[src/rtl/uart_rx_core_if.sv]
`default_nettype none
// +--------------------------------------------------------------------------+
// | uart_rx_core_if : byte handshake and status bundle of the UART receiver   |
// | Rev 1.0                                                                   |
// +--------------------------------------------------------------------------+
interface uart_rx_core_if;
  logic       rx_ack;
  logic [7:0] rx_data;
  logic       rx_valid;
  logic       frame_err;
  logic       overrun;
  logic       busy;
`ifdef UART_RX_PARITY_EN
  logic       parity_err;

  modport master (
    input  rx_ack,
    output rx_data, rx_valid, frame_err, overrun, busy, parity_err
  );
  modport slave (
    output rx_ack,
    input  rx_data, rx_valid, frame_err, overrun, busy, parity_err
  );
`else
  modport master (
    input  rx_ack,
    output rx_data, rx_valid, frame_err, overrun, busy
  );
  modport slave (
    output rx_ack,
    input  rx_data, rx_valid, frame_err, overrun, busy
  );
`endif
endinterface
`default_nettype wire

[src/rtl/uart_rx_core.sv]
`default_nettype none
// +--------------------------------------------------------------------------+
// | uart_rx_core : oversampling 8N1 UART receiver, valid/ack byte delivery    |
// | Optional even parity: define UART_RX_PARITY_EN.        Rev 1.0           |
// +--------------------------------------------------------------------------+
module uart_rx_core #(
  parameter int CLK_FREQ   = 125000000,
  parameter int BAUD_RATE  = 115200,
  parameter int OVERSAMPLE = 16
) (
  input  logic           clk,
  input  logic           reset,
  input  logic           rx,
  uart_rx_core_if.master bus
);

  localparam int DIV_RAW = CLK_FREQ / (BAUD_RATE * OVERSAMPLE);
  localparam int DIV     = (DIV_RAW < 1) ? 1 : DIV_RAW;
  localparam int SW      = $clog2(OVERSAMPLE);
  localparam int M       = OVERSAMPLE / 2;

  localparam logic [SW-1:0] S_LAST = SW'(OVERSAMPLE - 1);
  localparam logic [SW-1:0] S_V0   = SW'(M - 1);
  localparam logic [SW-1:0] S_V1   = SW'(M);
  localparam logic [SW-1:0] S_V2   = SW'(M + 1);

  typedef enum logic [2:0] {
    IDLE   = 3'd0,
    START  = 3'd1,
    DATA   = 3'd2,
    STOP   = 3'd3,
    BRK    = 3'd4
`ifdef UART_RX_PARITY_EN
    ,
    PARITY = 3'd5
`endif
  } state_t;

  state_t          state;
  state_t          state_n;

  logic            rx_meta;
  logic            rx_s;
  logic            rx_prev;

  logic            tick;
  logic            restart;
  logic [SW-1:0]   s_cnt;
  logic            v0;
  logic            v1;
  logic            vote;
  logic            vote_pt;

  logic [7:0]      shift_reg;
  logic [2:0]      bit_idx;
  logic            shift_en;
  logic            capture;
  logic            ovr_n;
  logic            ferr_n;
`ifdef UART_RX_PARITY_EN
  logic            par_bit;
  logic            par_en;
  logic            perr_n;
`endif

  // Two-flop synchronizer plus one history flop for falling-edge detection.
  always_ff @(posedge clk) begin
    if (reset) begin
      rx_meta <= 1'b1;
      rx_s    <= 1'b1;
      rx_prev <= 1'b1;
    end else begin
      rx_meta <= rx;
      rx_s    <= rx_meta;
      rx_prev <= rx_s;
    end
  end

  generate
    if (DIV == 1) begin : g_div_bypass
      assign tick = 1'b1;
    end else begin : g_div
      localparam int            DW     = $clog2(DIV);
      localparam logic [DW-1:0] D_LAST = DW'(DIV - 1);
      logic [DW-1:0] div_cnt;

      always_ff @(posedge clk) begin
        if (reset || restart || (div_cnt == D_LAST)) div_cnt <= '0;
        else                                         div_cnt <= div_cnt + 1'b1;
      end

      assign tick = (div_cnt == D_LAST);
    end
  endgenerate

  // Sample phase restarts at the start edge so the vote lands mid-bit.
  always_ff @(posedge clk) begin
    if (reset || restart)   s_cnt <= '0;
    else if (tick)          s_cnt <= (s_cnt == S_LAST) ? '0 : s_cnt + 1'b1;
  end

  always_ff @(posedge clk) begin
    if (reset) begin
      v0 <= 1'b0;
      v1 <= 1'b0;
    end else if (tick) begin
      if (s_cnt == S_V0) v0 <= rx_s;
      if (s_cnt == S_V1) v1 <= rx_s;
    end
  end

  assign vote_pt = tick && (s_cnt == S_V2);
  assign vote    = (v0 & v1) | (v0 & rx_s) | (v1 & rx_s);

  always_ff @(posedge clk) begin
    if (reset) state <= IDLE;
    else       state <= state_n;
  end

  always_comb begin
    state_n  = state;
    restart  = 1'b0;
    shift_en = 1'b0;
    capture  = 1'b0;
    ovr_n    = 1'b0;
    ferr_n   = 1'b0;
`ifdef UART_RX_PARITY_EN
    par_en   = 1'b0;
    perr_n   = 1'b0;
`endif
    case (state)
      IDLE: begin
        if (rx_prev && !rx_s) begin
          state_n = START;
          restart = 1'b1;
        end
      end
      START: begin
        if (vote_pt) state_n = vote ? IDLE : DATA;
      end
      DATA: begin
        if (vote_pt) begin
          shift_en = 1'b1;
`ifdef UART_RX_PARITY_EN
          if (bit_idx == 3'd7) state_n = PARITY;
`else
          if (bit_idx == 3'd7) state_n = STOP;
`endif
        end
      end
`ifdef UART_RX_PARITY_EN
      PARITY: begin
        if (vote_pt) begin
          par_en  = 1'b1;
          state_n = STOP;
        end
      end
`endif
      STOP: begin
        if (vote_pt) begin
          if (!vote) begin
            ferr_n  = 1'b1;
            state_n = BRK;
          end else begin
            state_n = IDLE;
`ifdef UART_RX_PARITY_EN
            if (^{shift_reg, par_bit}) perr_n = 1'b1;
            else
`endif
            // A same-clk ack frees the holding register, so capture wins.
            if (bus.rx_valid && !bus.rx_ack) ovr_n   = 1'b1;
            else                             capture = 1'b1;
          end
        end
      end
      BRK: begin
        if (rx_s) state_n = IDLE;
      end
      default: state_n = IDLE;
    endcase
  end

  always_ff @(posedge clk) begin
    if (reset) begin
      shift_reg     <= '0;
      bit_idx       <= '0;
      bus.rx_data   <= '0;
      bus.rx_valid  <= 1'b0;
      bus.frame_err <= 1'b0;
      bus.overrun   <= 1'b0;
    end else begin
      if (restart)       bit_idx <= '0;
      else if (shift_en) bit_idx <= bit_idx + 3'd1;

      if (shift_en) shift_reg <= {vote, shift_reg[7:1]};

      if (capture) begin
        bus.rx_data  <= shift_reg;
        bus.rx_valid <= 1'b1;
      end else if (bus.rx_ack) begin
        bus.rx_valid <= 1'b0;
      end

      bus.frame_err <= ferr_n;
      bus.overrun   <= ovr_n;
    end
  end

`ifdef UART_RX_PARITY_EN
  always_ff @(posedge clk) begin
    if (reset) begin
      par_bit        <= 1'b0;
      bus.parity_err <= 1'b0;
    end else begin
      if (par_en) par_bit <= vote;
      bus.parity_err <= perr_n;
    end
  end
`endif

  assign bus.busy = (state != IDLE);

endmodule
`default_nettype wire

[src/flat_wrapper.sv]
// flat-port wrapper written by rule: the top's interface ports become plain ports
module uart_rx_core_flat 
#(
  parameter int CLK_FREQ   = 125000000,
  parameter int BAUD_RATE  = 115200,
  parameter int OVERSAMPLE = 16
)
  (clk, reset, rx, bus_rx_ack, bus_rx_data, bus_rx_valid, bus_frame_err, bus_overrun, bus_busy);
  uart_rx_core_if bus_i ();
  input  logic clk;
  input  logic reset;
  input  logic rx;
  input wire logic [$bits(bus_i.rx_ack)-1:0] bus_rx_ack;
  output wire logic [$bits(bus_i.rx_data)-1:0] bus_rx_data;
  output wire logic [$bits(bus_i.rx_valid)-1:0] bus_rx_valid;
  output wire logic [$bits(bus_i.frame_err)-1:0] bus_frame_err;
  output wire logic [$bits(bus_i.overrun)-1:0] bus_overrun;
  output wire logic [$bits(bus_i.busy)-1:0] bus_busy;
  assign bus_i.rx_ack = bus_rx_ack;
  assign bus_rx_data = bus_i.rx_data;
  assign bus_rx_valid = bus_i.rx_valid;
  assign bus_frame_err = bus_i.frame_err;
  assign bus_overrun = bus_i.overrun;
  assign bus_busy = bus_i.busy;
  uart_rx_core #(.CLK_FREQ(CLK_FREQ), .BAUD_RATE(BAUD_RATE), .OVERSAMPLE(OVERSAMPLE)) u_core (.clk(clk), .reset(reset), .rx(rx), .bus(bus_i));
endmodule
[config.mk]
export PLATFORM = asap7
export DESIGN_NAME = uart_rx_core_flat
export DESIGN_NICKNAME = d
export VERILOG_FILES = /design/src/rtl/uart_rx_core_if.sv /design/src/rtl/uart_rx_core.sv /design/src/flat_wrapper.sv
export SDC_FILE = /design/constraint.sdc
export NUM_CORES = 1
export LEC_CHECK = 0
export BUFFER_PORTS_ARGS = -buffer_cell BUFx4_ASAP7_75t_R
export CELL_PAD_IN_SITES_DETAIL_PLACEMENT = 1
export CELL_PAD_IN_SITES_GLOBAL_PLACEMENT = 1
export CORE_ASPECT_RATIO = 2
export CORE_MARGIN = 1.2
export CORE_UTILIZATION = 51
export CORNER = TC
export CTS_BUF_LIST = BUFx4_ASAP7_75t_R BUFx8_ASAP7_75t_R BUFx16f_ASAP7_75t_R
export CTS_CLUSTER_SIZE = 10
export DETAILED_ROUTE_END_ITERATION = 6
export PLACE_DENSITY = 0.95
export SYNTH_ARGS = -nofsm -noshare
export SYNTH_HDL_FRONTEND = slang
export SYNTH_SLANG_ARGS = --single-unit
[constraint.sdc]
# times in ps, capacitances in fF
create_clock -name clk -period 800 [get_ports clk]
set_input_delay 120 -clock clk [delete_from_list [all_inputs] [get_ports clk]]
set_output_delay 120 -clock clk [all_outputs]
set_load 5 [all_outputs]
### Word level (Yosys, flattened, before mapping)

Cells that the tools add are included.
Widths: inputs -> output; s select.

* order comparisons: 0
* shifts and indexed selects: 0
* muxes and demuxes: 22
* reduce and logical (&&, ||, !) cells: 16
* bitwise operators: 8
* div/mod/pow operators: 0
* eq/ne operators: 16
* $mul: 0
* add/subtract/negate cells: 3

Operators with widths (count)
* $mux 3: 7
* $pmux 3 s5: 1
* $eq 4x4->1 const B: 3
* $mux 1: 12
* $ne 2x1->1 const B: 6
* $add 7x1->7 const B: 1
* $eq 7x7->1 const B: 1
* $eq 3x2->1 const B: 2
* $eq 3x3->1 const B: 2
* $reduce_and 6->1: 1
* $add 4x1->4 const B: 1
* $eq 4x3->1 const B: 1
* $mux 4: 1
* $reduce_and 2->1: 2
* $reduce_or 4->1: 1
* $add 3x1->3 const B: 1
* $and 1x1->1: 3
* $eq 3x1->1 const B: 1
* $logic_and 1x1->1: 3
* $logic_not 3->1: 1
* $not 1->1: 3
* $reduce_bool 3->1: 1
* $reduce_or 3->1: 1
* $logic_not 1->1: 2
* other kinds (5): 7

* latch bits: 0
* output and inout bits: 12
* memory bits (writable): 0
* memories kept: 0
* logic and storage cells: 79
* register bits after elaboration: 41
* memory bits (read-only): 0
* input port bits: 4

### Depth between registers and ports, before layout

Gate-level depths: netlist of run 1.

* word-level depth: 7
* gate-level depth with buffers: 8
* gate-level depth less buffers: 5

### Worst setup path after synthesis of run 1

No wires, ideal clock.

* path type: register to register
* from: register u_core.s_cnt[2]
* to: register, netlist name u_core.bus.rx_data[6]
* slack: 517.5 ps
* arrival: 262.4 ps
* buffers on the path: 2
* library setup time: 20.1 ps
* period minus slack after synthesis: 282.5 ps
* stages on the path, launching flop included: 8
* data required time: 779.9 ps
* path through: DFFHQNx1 NAND2x1 OR5x2 OR4x1 BUFx6f BUFx12f NAND2x1 OA211x2

* word-level cells in the longest chain between the ends: 4

RTL lines
* start: declaration: line uart_rx_core.sv:48 `logic [SW-1:0] s_cnt;`
* start signal: assignment: line uart_rx_core.sv:99 `else if (tick) s_cnt <= (s_cnt == S_LAST) ? '0 : s_cnt + 1'b1;`
* $eq 4x4->1: line uart_rx_core.sv:112 `assign vote_pt = tick && (s_cnt == S_V2);`
* $logic_and 1x1->1: line uart_rx_core.sv:112
* $mux 1: line uart_rx_core.sv:160 `if (vote_pt) begin`
* $mux 1: line uart_rx_core.sv:131 `case (state)`

No other way between the ends.
A chain may end at the register's enable or synchronous reset.

### Worst setup path after layout of run 1

* from: register u_core.state[2]
* to: output port bus_busy

* word-level cells in the longest chain between the ends: 1

RTL lines
* start: declaration: line uart_rx_core.sv:39 `state_t state;`
* start signal: assignment: line uart_rx_core.sv:117 `else state <= state_n;`
* $reduce_bool 3->1: line uart_rx_core.sv:221 `assign bus.busy = (state != IDLE);`
* end: declaration: line flat_wrapper.sv:18 `output wire logic [$bits(bus_i.busy)-1:0] bus_busy;`

No other way between the ends.

==> results of run 1 <==
## Yosys cell counts
library cell / count
OR5x2: 1
BUFx3: 1
AOI21x1: 5
AO21x1: 1
OR5x1: 3
DFFHQNx1: 41
BUFx2: 5
OR4x1: 4
OR3x1: 4
OAI21x1: 2
AO32x1: 1
AOI211x1: 1
NOR3x1: 1
AND2x2: 7
OR2x2: 6
OA21x2: 4
INVx1: 34
OR4x2: 1
AND4x1: 7
AND5x1: 1
BUFx6f: 2
XOR2x2: 3
MAJx2: 1
XNOR2x2: 3
NAND2x1: 28
AND3x1: 14
BUFx12f: 1
NOR2x1: 6
OA211x2: 18
## final cells by class
cell class,count,share of cell area
clock buffer,7,0.0328
sequential,41,0.390
tap,74,0.0703
timing repair buffer,15,0.0499
clock inverter,1,0.00238
multi-input combinational,122,0.407
inverter,34,0.0485
## layout by cell type, fill, tap and decap left out
master	instances
AOI211x1	1
AND5x1	1
OR2x2	6
BUFx8	1
AO21x1	1
OA21x2	4
XOR2x2	3
XNOR2x2	3
AND2x2	7
NOR2x1	6
OA211x2	18
NAND2x1	28
OAI21x1	2
NOR3x1	1
MAJx2	1
AND4x1	7
OR5x2	1
OR4x1	4
OR4x2	1
OR3x1	4
INVx3	1
BUFx16f	1
INVx1	34
AOI21x1	5
AO32x1	1
BUFx4	20
DFFHQNx1	41
OR5x1	3
AND3x1	14
## where the power goes
group | switching [mW] | internal (mW)
clock network | 0.0207 | 0.0244
logic | 0.0168 | 0.0143
registers | 0.00476 | 0.0651
## path summary, 6_finish.rpt
path	to	slack (ps)	depth (start not counted)
min	u_core.rx_s	43	1
max reg2reg	u_core.bus.rx_data[6]	476	5
max	bus_busy	441	3
min reg2reg	u_core.rx_s	43	1
## cells by family (layout without fill, tap and decap cells)
family / Yosys count / count (layout)
buffers and inverters: 43 / 57
adder cells (fa/ha/maj): 1 / 1
AO/OA/AOI/OAI: 32 / 32
AND/OR/NAND/NOR: 83 / 83
flip-flops: 41 / 41
XOR/XNOR: 6 / 6
## per-stage QoR
step | instances | setup WS [ps] | util | hold WS (ps) | area [µm²]
final | 294 | 441 | 0.605 | 43.3 | 30.7
after global routing | 294 | 435 | 0.605 | 45.5 | 30.7
after CTS | 294 | 442 | 0.605 | 43.7 | 30.7
after detailed placement | 286 | 470 | 0.584 | 47.1 | 29.6
after global placement | 286 | 472 | 0.584 | 47.5 | 29.6
after floorplan | 206 | 518 | - | 45.7 | 26.9
## per-layer routing
metal  GRT usage  vias up
M7             0        -
M6             0        0
M5        0.0220        0
M4        0.0158       14
M3         0.162       49
M2         0.104      933
M1             -      712
==> flow_summary.json, run 1 <==
{
  "detail-route-antenna-nets": 0,
  "die_y_um": 12.7,
  "coreArea_um2": 50.7,
  "finalSetupTns_ps": 0,
  "maxCapViolations": 0,
  "post_route_cells_drive_above_1_share": 0.305,
  "cts_resized": 0,
  "yosys-top-cells-area": "DFFHQNx1 (44%), NAND2x1 (9.1%), OA211x2 (7.8%)",
  "ctsHoldBuffers": 0,
  "relSlewSlack": 0.580,
  "place_congestion": 0.520,
  "outcome": "finished, final reports clean",
  "numCtsBuffers": 5,
  "vias": 1708,
  "area_growth_syn_to_layout_pct": 14.0,
  "ys_seq_area_frac": 0.444,
  "htreeDepth": 2,
  "cp.arrival_ps": 239,
  "viasPerCell": 5.81,
  "gr-usage-all-layers": 0.0642,
  "clockBufferDepth": 2,
  "wl_m3_um": 295,
  "synth_xor_area_frac": 0.0357,
  "portBuffers": 15,
  "grt_pass1_wl_um": 812,
  "final_nets": 223,
  "highest_layer": "M5",
  "max_stage_delay_ps": 82,
  "synth_area_leader_cell": "DFFHQNx1",
  "wire_per_inst_um": 1.64,
  "wirelength_m2_um": 154,
  "multiInputGateArea_um2": 12.5,
  "post-cts-setup-buffer-count": 0,
  "clkTransAtPathRegs_ps": 25,
  "synth_cell_type_count": 29,
  "cts_sinks": 41,
  "worstHoldPathType": "flop to flop",
  "tightest_slew_ps": 134,
  "cts_root_buf": "BUFx4",
  "yosysWarnings": 1,
  "rsz0062_at_grt": "no",
  "synth_comb_area_leader": "simple AND/OR/NAND/NOR gates",
  "fin_crit_sh": 0.448,
  "netlist.area_leader.share": 0.444,
  "critical_path_class": "flop to output pin",
  "syn-mean-instance-area_um2": 0.131,
  "worstPathCellList": "NAND2x1 > OR2x2 > BUFx4",
  "hold_viol_final": 0,
  "reg2reg_from": "u_core.rx_s",
  "start_kind": "flop",
  "endpoint_kind": "output pin",
  "clock.fmax_mhz": 2790,
  "synth_nets": 210,
  "synthAdderAreaFrac": 0.00487,
  "min-delay-start": "u_core.rx_meta",
  "clk_latency_ps": 57,
  "grt_start_max_net_pins": 24,
  "critPathMaxFanout": 8,
  "cp.required_ps": 680,
  "synth-simple-area-share": 0.285,
  "leakage_nw": 28.3,
  "fillerInstances": 386,
  "ys_ff_latch": 41,
  "ff_latch_area_um2": 12.0,
  "setup_viol": 0,
  "n_antenna_cell": 0,
  "slew_viol_final": 0,
  "cts_tree": "built",
  "synthesis.area_um2": 26.9,
  "cp.buffers_inverters": 1,
  "routed_wl_um": 483,
  "cpMaxStageDelayCell": "DFFHQNx1",
  "worstSetupStartpoint": "u_core.state[2]",
  "initial_core_util": 0.531,
  "powerDensity_nw_per_um2": 4760,
  "m4_length_um": 18,
  "finClkSkew_ps": 3.65,
  "die-area_um2": 95.6,
  "route.detailed.drc": 0,
  "finalPower_mw": 0.146,
  "syn_inst": 206,
  "place.detailed.hpwl_um": 370,
  "synth_compound_area_frac": 0.138,
  "vdd_ir_drop_max_uv": 1940,
  "grt_pass1_vias": 1862,
  "overflow": 0,
  "post-route-min-period_ps": 359,
  "die_w_um": 7.54,
  "cp_top_family": "flip-flops",
  "dr.pass1.iters": 3,
  "rows": 37,
  "initialDrtViolationCount": 41,
  "io_pins": 16
}
(Power assumes the default switching activity.)
==> inputs of run 2 (changes only) <==
--- a/config.mk
+++ b/config.mk
@@ -10,12 +10,12 @@
 export CELL_PAD_IN_SITES_GLOBAL_PLACEMENT = 1
 export CORE_ASPECT_RATIO = 2
 export CORE_MARGIN = 1.2
-export CORE_UTILIZATION = 51
+export CORE_UTILIZATION = 43
 export CORNER = TC
 export CTS_BUF_LIST = BUFx4_ASAP7_75t_R BUFx8_ASAP7_75t_R BUFx16f_ASAP7_75t_R
 export CTS_CLUSTER_SIZE = 10
 export DETAILED_ROUTE_END_ITERATION = 6
-export PLACE_DENSITY = 0.95
+export PLACE_DENSITY = 0.88
 export SYNTH_ARGS = -nofsm -noshare
 export SYNTH_HDL_FRONTEND = slang
 export SYNTH_SLANG_ARGS = --single-unit
==> constraint.sdc (replaced) <==
# times in ps, capacitances in fF
create_clock -name clk -period 308 [get_ports clk]
set_input_delay 46.2 -clock clk [delete_from_list [all_inputs] [get_ports clk]]
set_output_delay 46.2 -clock clk [all_outputs]
set_load 5 [all_outputs]
==> flow_summary.json, run 2 (synthesis gave the netlist of run 1 again) <==
{
  "outcome": "finished, final reports clean",
  "coreArea_um2": 59.5,
  "hold_depth": 2,
  "numCtsBuffers": 5,
  "vias": 1740,
  "wl_m3_um": 294,
  "detail-route-antenna-nets": 0,
  "place_ws_ps": 21.1,
  "initial_core_util": 0.453,
  "cts_resized": 0,
  "fin_crit_sh": 0.931,
  "hold_viol_final": 0,
  "rows": 40,
  "post-cts-setup-buffer-count": 0,
  "maxCapViolations": 0,
  "initialDrtViolationCount": 35,
  "ff_latch_area_um2": 12.0,
  "area_growth_syn_to_layout_pct": 17.2,
  "critPathMaxFanout": 16,
  "r2r_cells": 6,
  "slew_viol_final": 0,
  "finClkSkew_ps": 3.53,
  "clockBufferDepth": 2,
  "place.detailed.hpwl_um": 378,
  "wire_per_inst_um": 1.55,
  "setup_ws_ps": 21.1,
  "route.detailed.drc": 0,
  "final_cells": 308,
  "cts_sinks": 41,
  "m4_length_um": 17,
  "multiInputGateArea_um2": 12.5,
  "tightest_slew_ps": 83.4,
  "critical_path_class": "flop to flop",
  "grt_pass1_wl_um": 819,
  "powerDensity_nw_per_um2": 12100,
  "r2r_setup_slack_ps": 21,
  "clkTransAtPathRegs_ps": 25,
  "cp.arrival_ps": 333,
  "fillerInstances": 425,
  "post_route_cells_drive_above_1_share": 0.329,
  "grt_start_max_net_pins": 23,
  "leakage_nw": 29.6,
  "place_congestion": 0.507,
  "worstHoldPathType": "primary input to flop",
  "gr-usage-all-layers": 0.0583,
  "setup_viol": 0,
  "min-delay-start": "reset",
  "routed_wl_um": 478,
  "placed_cells": 300,
  "post-route-min-period_ps": 287,
  "layout_common_cells": "DFFHQNx1 (41), INVx1 (34), NAND2x1 (28)",
  "viasPerCell": 5.65,
  "n_antenna_cell": 0,
  "htreeDepth": 2,
  "grt_pass1_vias": 1825,
  "clk_latency_ps": 57,
  "holdPathEnd": "u_core.state[1]",
  "finalPower_mw": 0.381,
  "endpoint_kind": "flop",
  "cts_tree": "built",
  "start_kind": "flop",
  "r2r_end": "u_core.bus.rx_data[6]",
  "die_y_um": 13.6,
  "wirelength_m2_um": 147,
  "ctsHoldBuffers": 0,
  "fin_hold_ws_ps": 8.88,
  "rsz0062_at_grt": "no",
  "reg2reg_from": "u_core.s_cnt[2]",
  "die_w_um": 8.00,
  "overflow": 0,
  "cp.required_ps": 355,
  "cts_root_buf": "BUFx4",
  "finalSetupTns_ps": 0,
  "clock.fmax_mhz": 3490,
  "layout_commonest_cell": "DFFHQNx1",
  "final_nets": 231,
  "vdd_ir_drop_max_uv": 7250,
  "dr.pass1.iters": 2,
  "io_pins": 16,
  "portBuffers": 15,
  "die-area_um2": 109,
  "relSlewSlack": 0.739
}
[run 2: cell count changes in the layout (fill, tap and decap cells not counted)]
cell   previous run  this run
BUFx3             0         8
[run 2: layout make-up]
cell class,instances,area share
timing repair buffer,23,0.0707
tap,80,0.0739
sequential,41,0.379
multi-input combinational,122,0.395
inverter,34,0.0471
clock inverter,1,0.00231
clock buffer,7,0.0319
[run 2: worst max-delay path by stage]
stage	from	endpoint	slack [ps]	depth (start not counted)
global route	u_core.s_cnt[2]	u_core.bus.rx_data[6]	12	6
global placement	u_core.s_cnt[2]	u_core.bus.rx_data[7]	25	6
floorplan	u_core.s_cnt[2]	u_core.bus.rx_data[6]	26	7
finish	u_core.s_cnt[2]	u_core.bus.rx_data[6]	21	6
CTS	u_core.s_cnt[2]	u_core.bus.rx_data[6]	22	6
detailed placement	u_core.s_cnt[2]	u_core.bus.rx_data[6]	21	6
[run 2: critical path, stage by stage, from the launching register on]
cell and delay [ps]:
DFFHQNx1 69, NAND2x1 17, OR5x2 67, OR4x1 41
BUFx3 34, NAND2x1 18, OA211x2 28
[run 2: report_power, final]
| part | total (mW) | switching, mW | internal [mW] |
|---|---|---|---|
| sequential | 0.177 | 0.00802 | 0.169 |
| combinational | 0.0870 | 0.0468 | 0.0401 |
| clock | 0.117 | 0.0536 | 0.0634 |
| total | 0.381 | 0.108 | 0.273 |
[run 2: through the flow]
step           utilization  instance area (µm²)
2_1_floorplan            -                 26.9
3_3_place_gp         0.513                 30.5
3_5_place_dp         0.513                 30.5
4_1_cts              0.531                 31.6
5_1_grt              0.531                 31.6
6_report             0.531                 31.6
[run 2: metal layers]
| metal | share of wire | global-route usage | vias to the layer above |
|---|---|---|---|
| M1 | - | - | 728 |
| M2 | 0.31 | 0.0893 | 955 |
| M3 | 0.62 | 0.146 | 40 |
| M4 | 0.036 | 0.0173 | 17 |
| M5 | 0.038 | 0.0268 | 0 |
| M6 | 0 | 0 | 0 |
| M7 | 0 | 0 | - |
==> inputs of run 3 (changes only) <==
--- a/config.mk
+++ b/config.mk
@@ -15,6 +15,7 @@
 export CTS_BUF_LIST = BUFx4_ASAP7_75t_R BUFx8_ASAP7_75t_R BUFx16f_ASAP7_75t_R
 export CTS_CLUSTER_SIZE = 10
 export DETAILED_ROUTE_END_ITERATION = 6
+export MAX_ROUTING_LAYER = M5
 export PLACE_DENSITY = 0.88
 export SYNTH_ARGS = -nofsm -noshare
 export SYNTH_HDL_FRONTEND = slang
==> flow_summary.json, run 3 (synthesis gave the netlist of run 1 again) <==
{
  "grt_pass1_wl_um": 772,
  "clk_latency_ps": 57,
  "relSlewSlack": 0.735,
  "dpl_cell_area_um2": 30.5,
  "cp.required_ps": 354,
  "maxCapViolations": 0,
  "cp.arrival_ps": 331,
  "place_congestion": 0.516,
  "leakage_nw": 29.0,
  "start_kind": "flop",
  "vias": 1724,
  "overflow": 0,
  "post-route-min-period_ps": 285,
  "finClkSkew_ps": 3.33,
  "routed_wl_um": 469,
  "post-cts-setup-buffer-count": 0,
  "cts_resized": 0,
  "coreArea_um2": 59.5,
  "n_antenna_cell": 0,
  "gr-usage-all-layers": 0.0719,
  "numCtsBuffers": 5,
  "die_y_um": 13.6,
  "finalSetupTns_ps": 0,
  "cts_sinks": 41,
  "fillerInstances": 418,
  "m4_length_um": 19,
  "grt_start_max_net_pins": 23,
  "die_w_um": 8.00,
  "cts_tree": "built",
  "grt_pass1_vias": 1778,
  "hold_viol_final": 0,
  "initialDrtViolationCount": 44,
  "htreeDepth": 2,
  "die-area_um2": 109,
  "rows": 40,
  "cpMaxStageDelayCell": "DFFHQNx1",
  "clockBufferDepth": 2,
  "finalInstanceArea_um2": 31.2,
  "route.detailed.drc": 0,
  "powerDensity_nw_per_um2": 11200,
  "portBuffers": 15,
  "dr.pass1.iters": 3,
  "ctsHoldBuffers": 0,
  "viasPerCell": 5.60,
  "clkTransAtPathRegs_ps": 24,
  "io_pins": 16,
  "endpoint_kind": "flop",
  "cp.buffers_inverters": 1,
  "rsz0062_at_grt": "no",
  "max_stage_delay_ps": 68,
  "clock.fmax_mhz": 3510,
  "crit_top_cell": "NAND2x1",
  "worstPathCellList": "NAND2x1 > OR5x2 > OR4x1 > BUFx3 > NAND2x1 > OA211x2",
  "critPathMaxFanout": 16,
  "detail-route-antenna-nets": 0,
  "cts_root_buf": "BUFx4",
  "wire_per_inst_um": 1.52,
  "vdd_ir_drop_max_uv": 6600,
  "fin_hold_ws_ps": 11.1,
  "slew_viol_final": 0,
  "initial_core_util": 0.453,
  "cp_top_family": "simple AND/OR/NAND/NOR gates",
  "tightest_slew_ps": 84.7,
  "outcome": "finished, final reports clean",
  "place.detailed.hpwl_um": 376,
  "wl_m3_um": 289,
  "layout_commonest_cell": "DFFHQNx1",
  "worstHoldPathType": "primary input to flop",
  "final_nets": 231,
  "area_growth_syn_to_layout_pct": 15.9,
  "post_route_cells_drive_above_1_share": 0.329,
  "fin_crit_sh": 0.925,
  "layout_common_cells": "DFFHQNx1 (41), INVx1 (34), NAND2x1 (28)",
  "critical_path_class": "flop to flop",
  "setup_viol": 0,
  "wirelength_m2_um": 146
}
## run 3: changes by cell type in the layout (fill, tap and decap cells not counted)
| cell | before | now |
|---|---|---|
| BUFx16f | 1 | 0 |
| BUFx8 | 1 | 0 |
| INVx2 | 0 | 1 |
| INVx3 | 1 | 2 |
## run 3: path summary, 6_finish.rpt
check,startpoint,end,slack [ps],cells past startpoint
hold / removal,reset,u_core.state[1],11,2
hold reg to reg,u_core.rx_meta,u_core.rx_s,47,1
setup / recovery,u_core.s_cnt[2],u_core.bus.rx_data[6],23,6
setup reg to reg,u_core.s_cnt[2],u_core.bus.rx_data[6],23,6
## run 3: per-stage QoR
| stage | std cells | power (mW) | setup WS (ps) | utilization |
|---|---|---|---|---|
| floorplan | 206 | 0.256 | 25.5 | - |
| global placement | 300 | 0.270 | 25.3 | 0.513 |
| detailed placement | 300 | 0.271 | 21.2 | 0.513 |
| CTS | 308 | 0.351 | 23.2 | 0.525 |
| global route | 308 | 0.361 | 16.9 | 0.525 |
| finish | 308 | 0.349 | 23.0 | 0.525 |
## run 3: cell type report
class                           instances  area [µm²]  area share
Inverter                               34        1.49      0.0477
Multi-Input combinational cell        122        12.5       0.400
Clock inverter                          3       0.204     0.00654
Timing Repair Buffer                   23        2.23      0.0715
Clock buffer                            5       0.510      0.0164
Sequential cell                        41        12.0       0.383
Tap cell                               80        2.33      0.0748
## run 3: power breakdown
part / switching (mW) / internal [mW]
Sequential: 0.00827 / 0.169
Clock: 0.0520 / 0.0329
Combinational: 0.0468 / 0.0401
Total: 0.107 / 0.242
## run 3: layer usage
| metal | up-vias | global-route usage | part of all wire |
|---|---|---|---|
| M5 | 0 | 0.0200 | 0.030 |
| M1 | 728 | - | - |
| M2 | 943 | 0.0828 | 0.31 |
| M4 | 12 | 0.0195 | 0.041 |
| M7 | - | - | 0 |
| M6 | 0 | - | 0 |
| M3 | 41 | 0.142 | 0.62 |
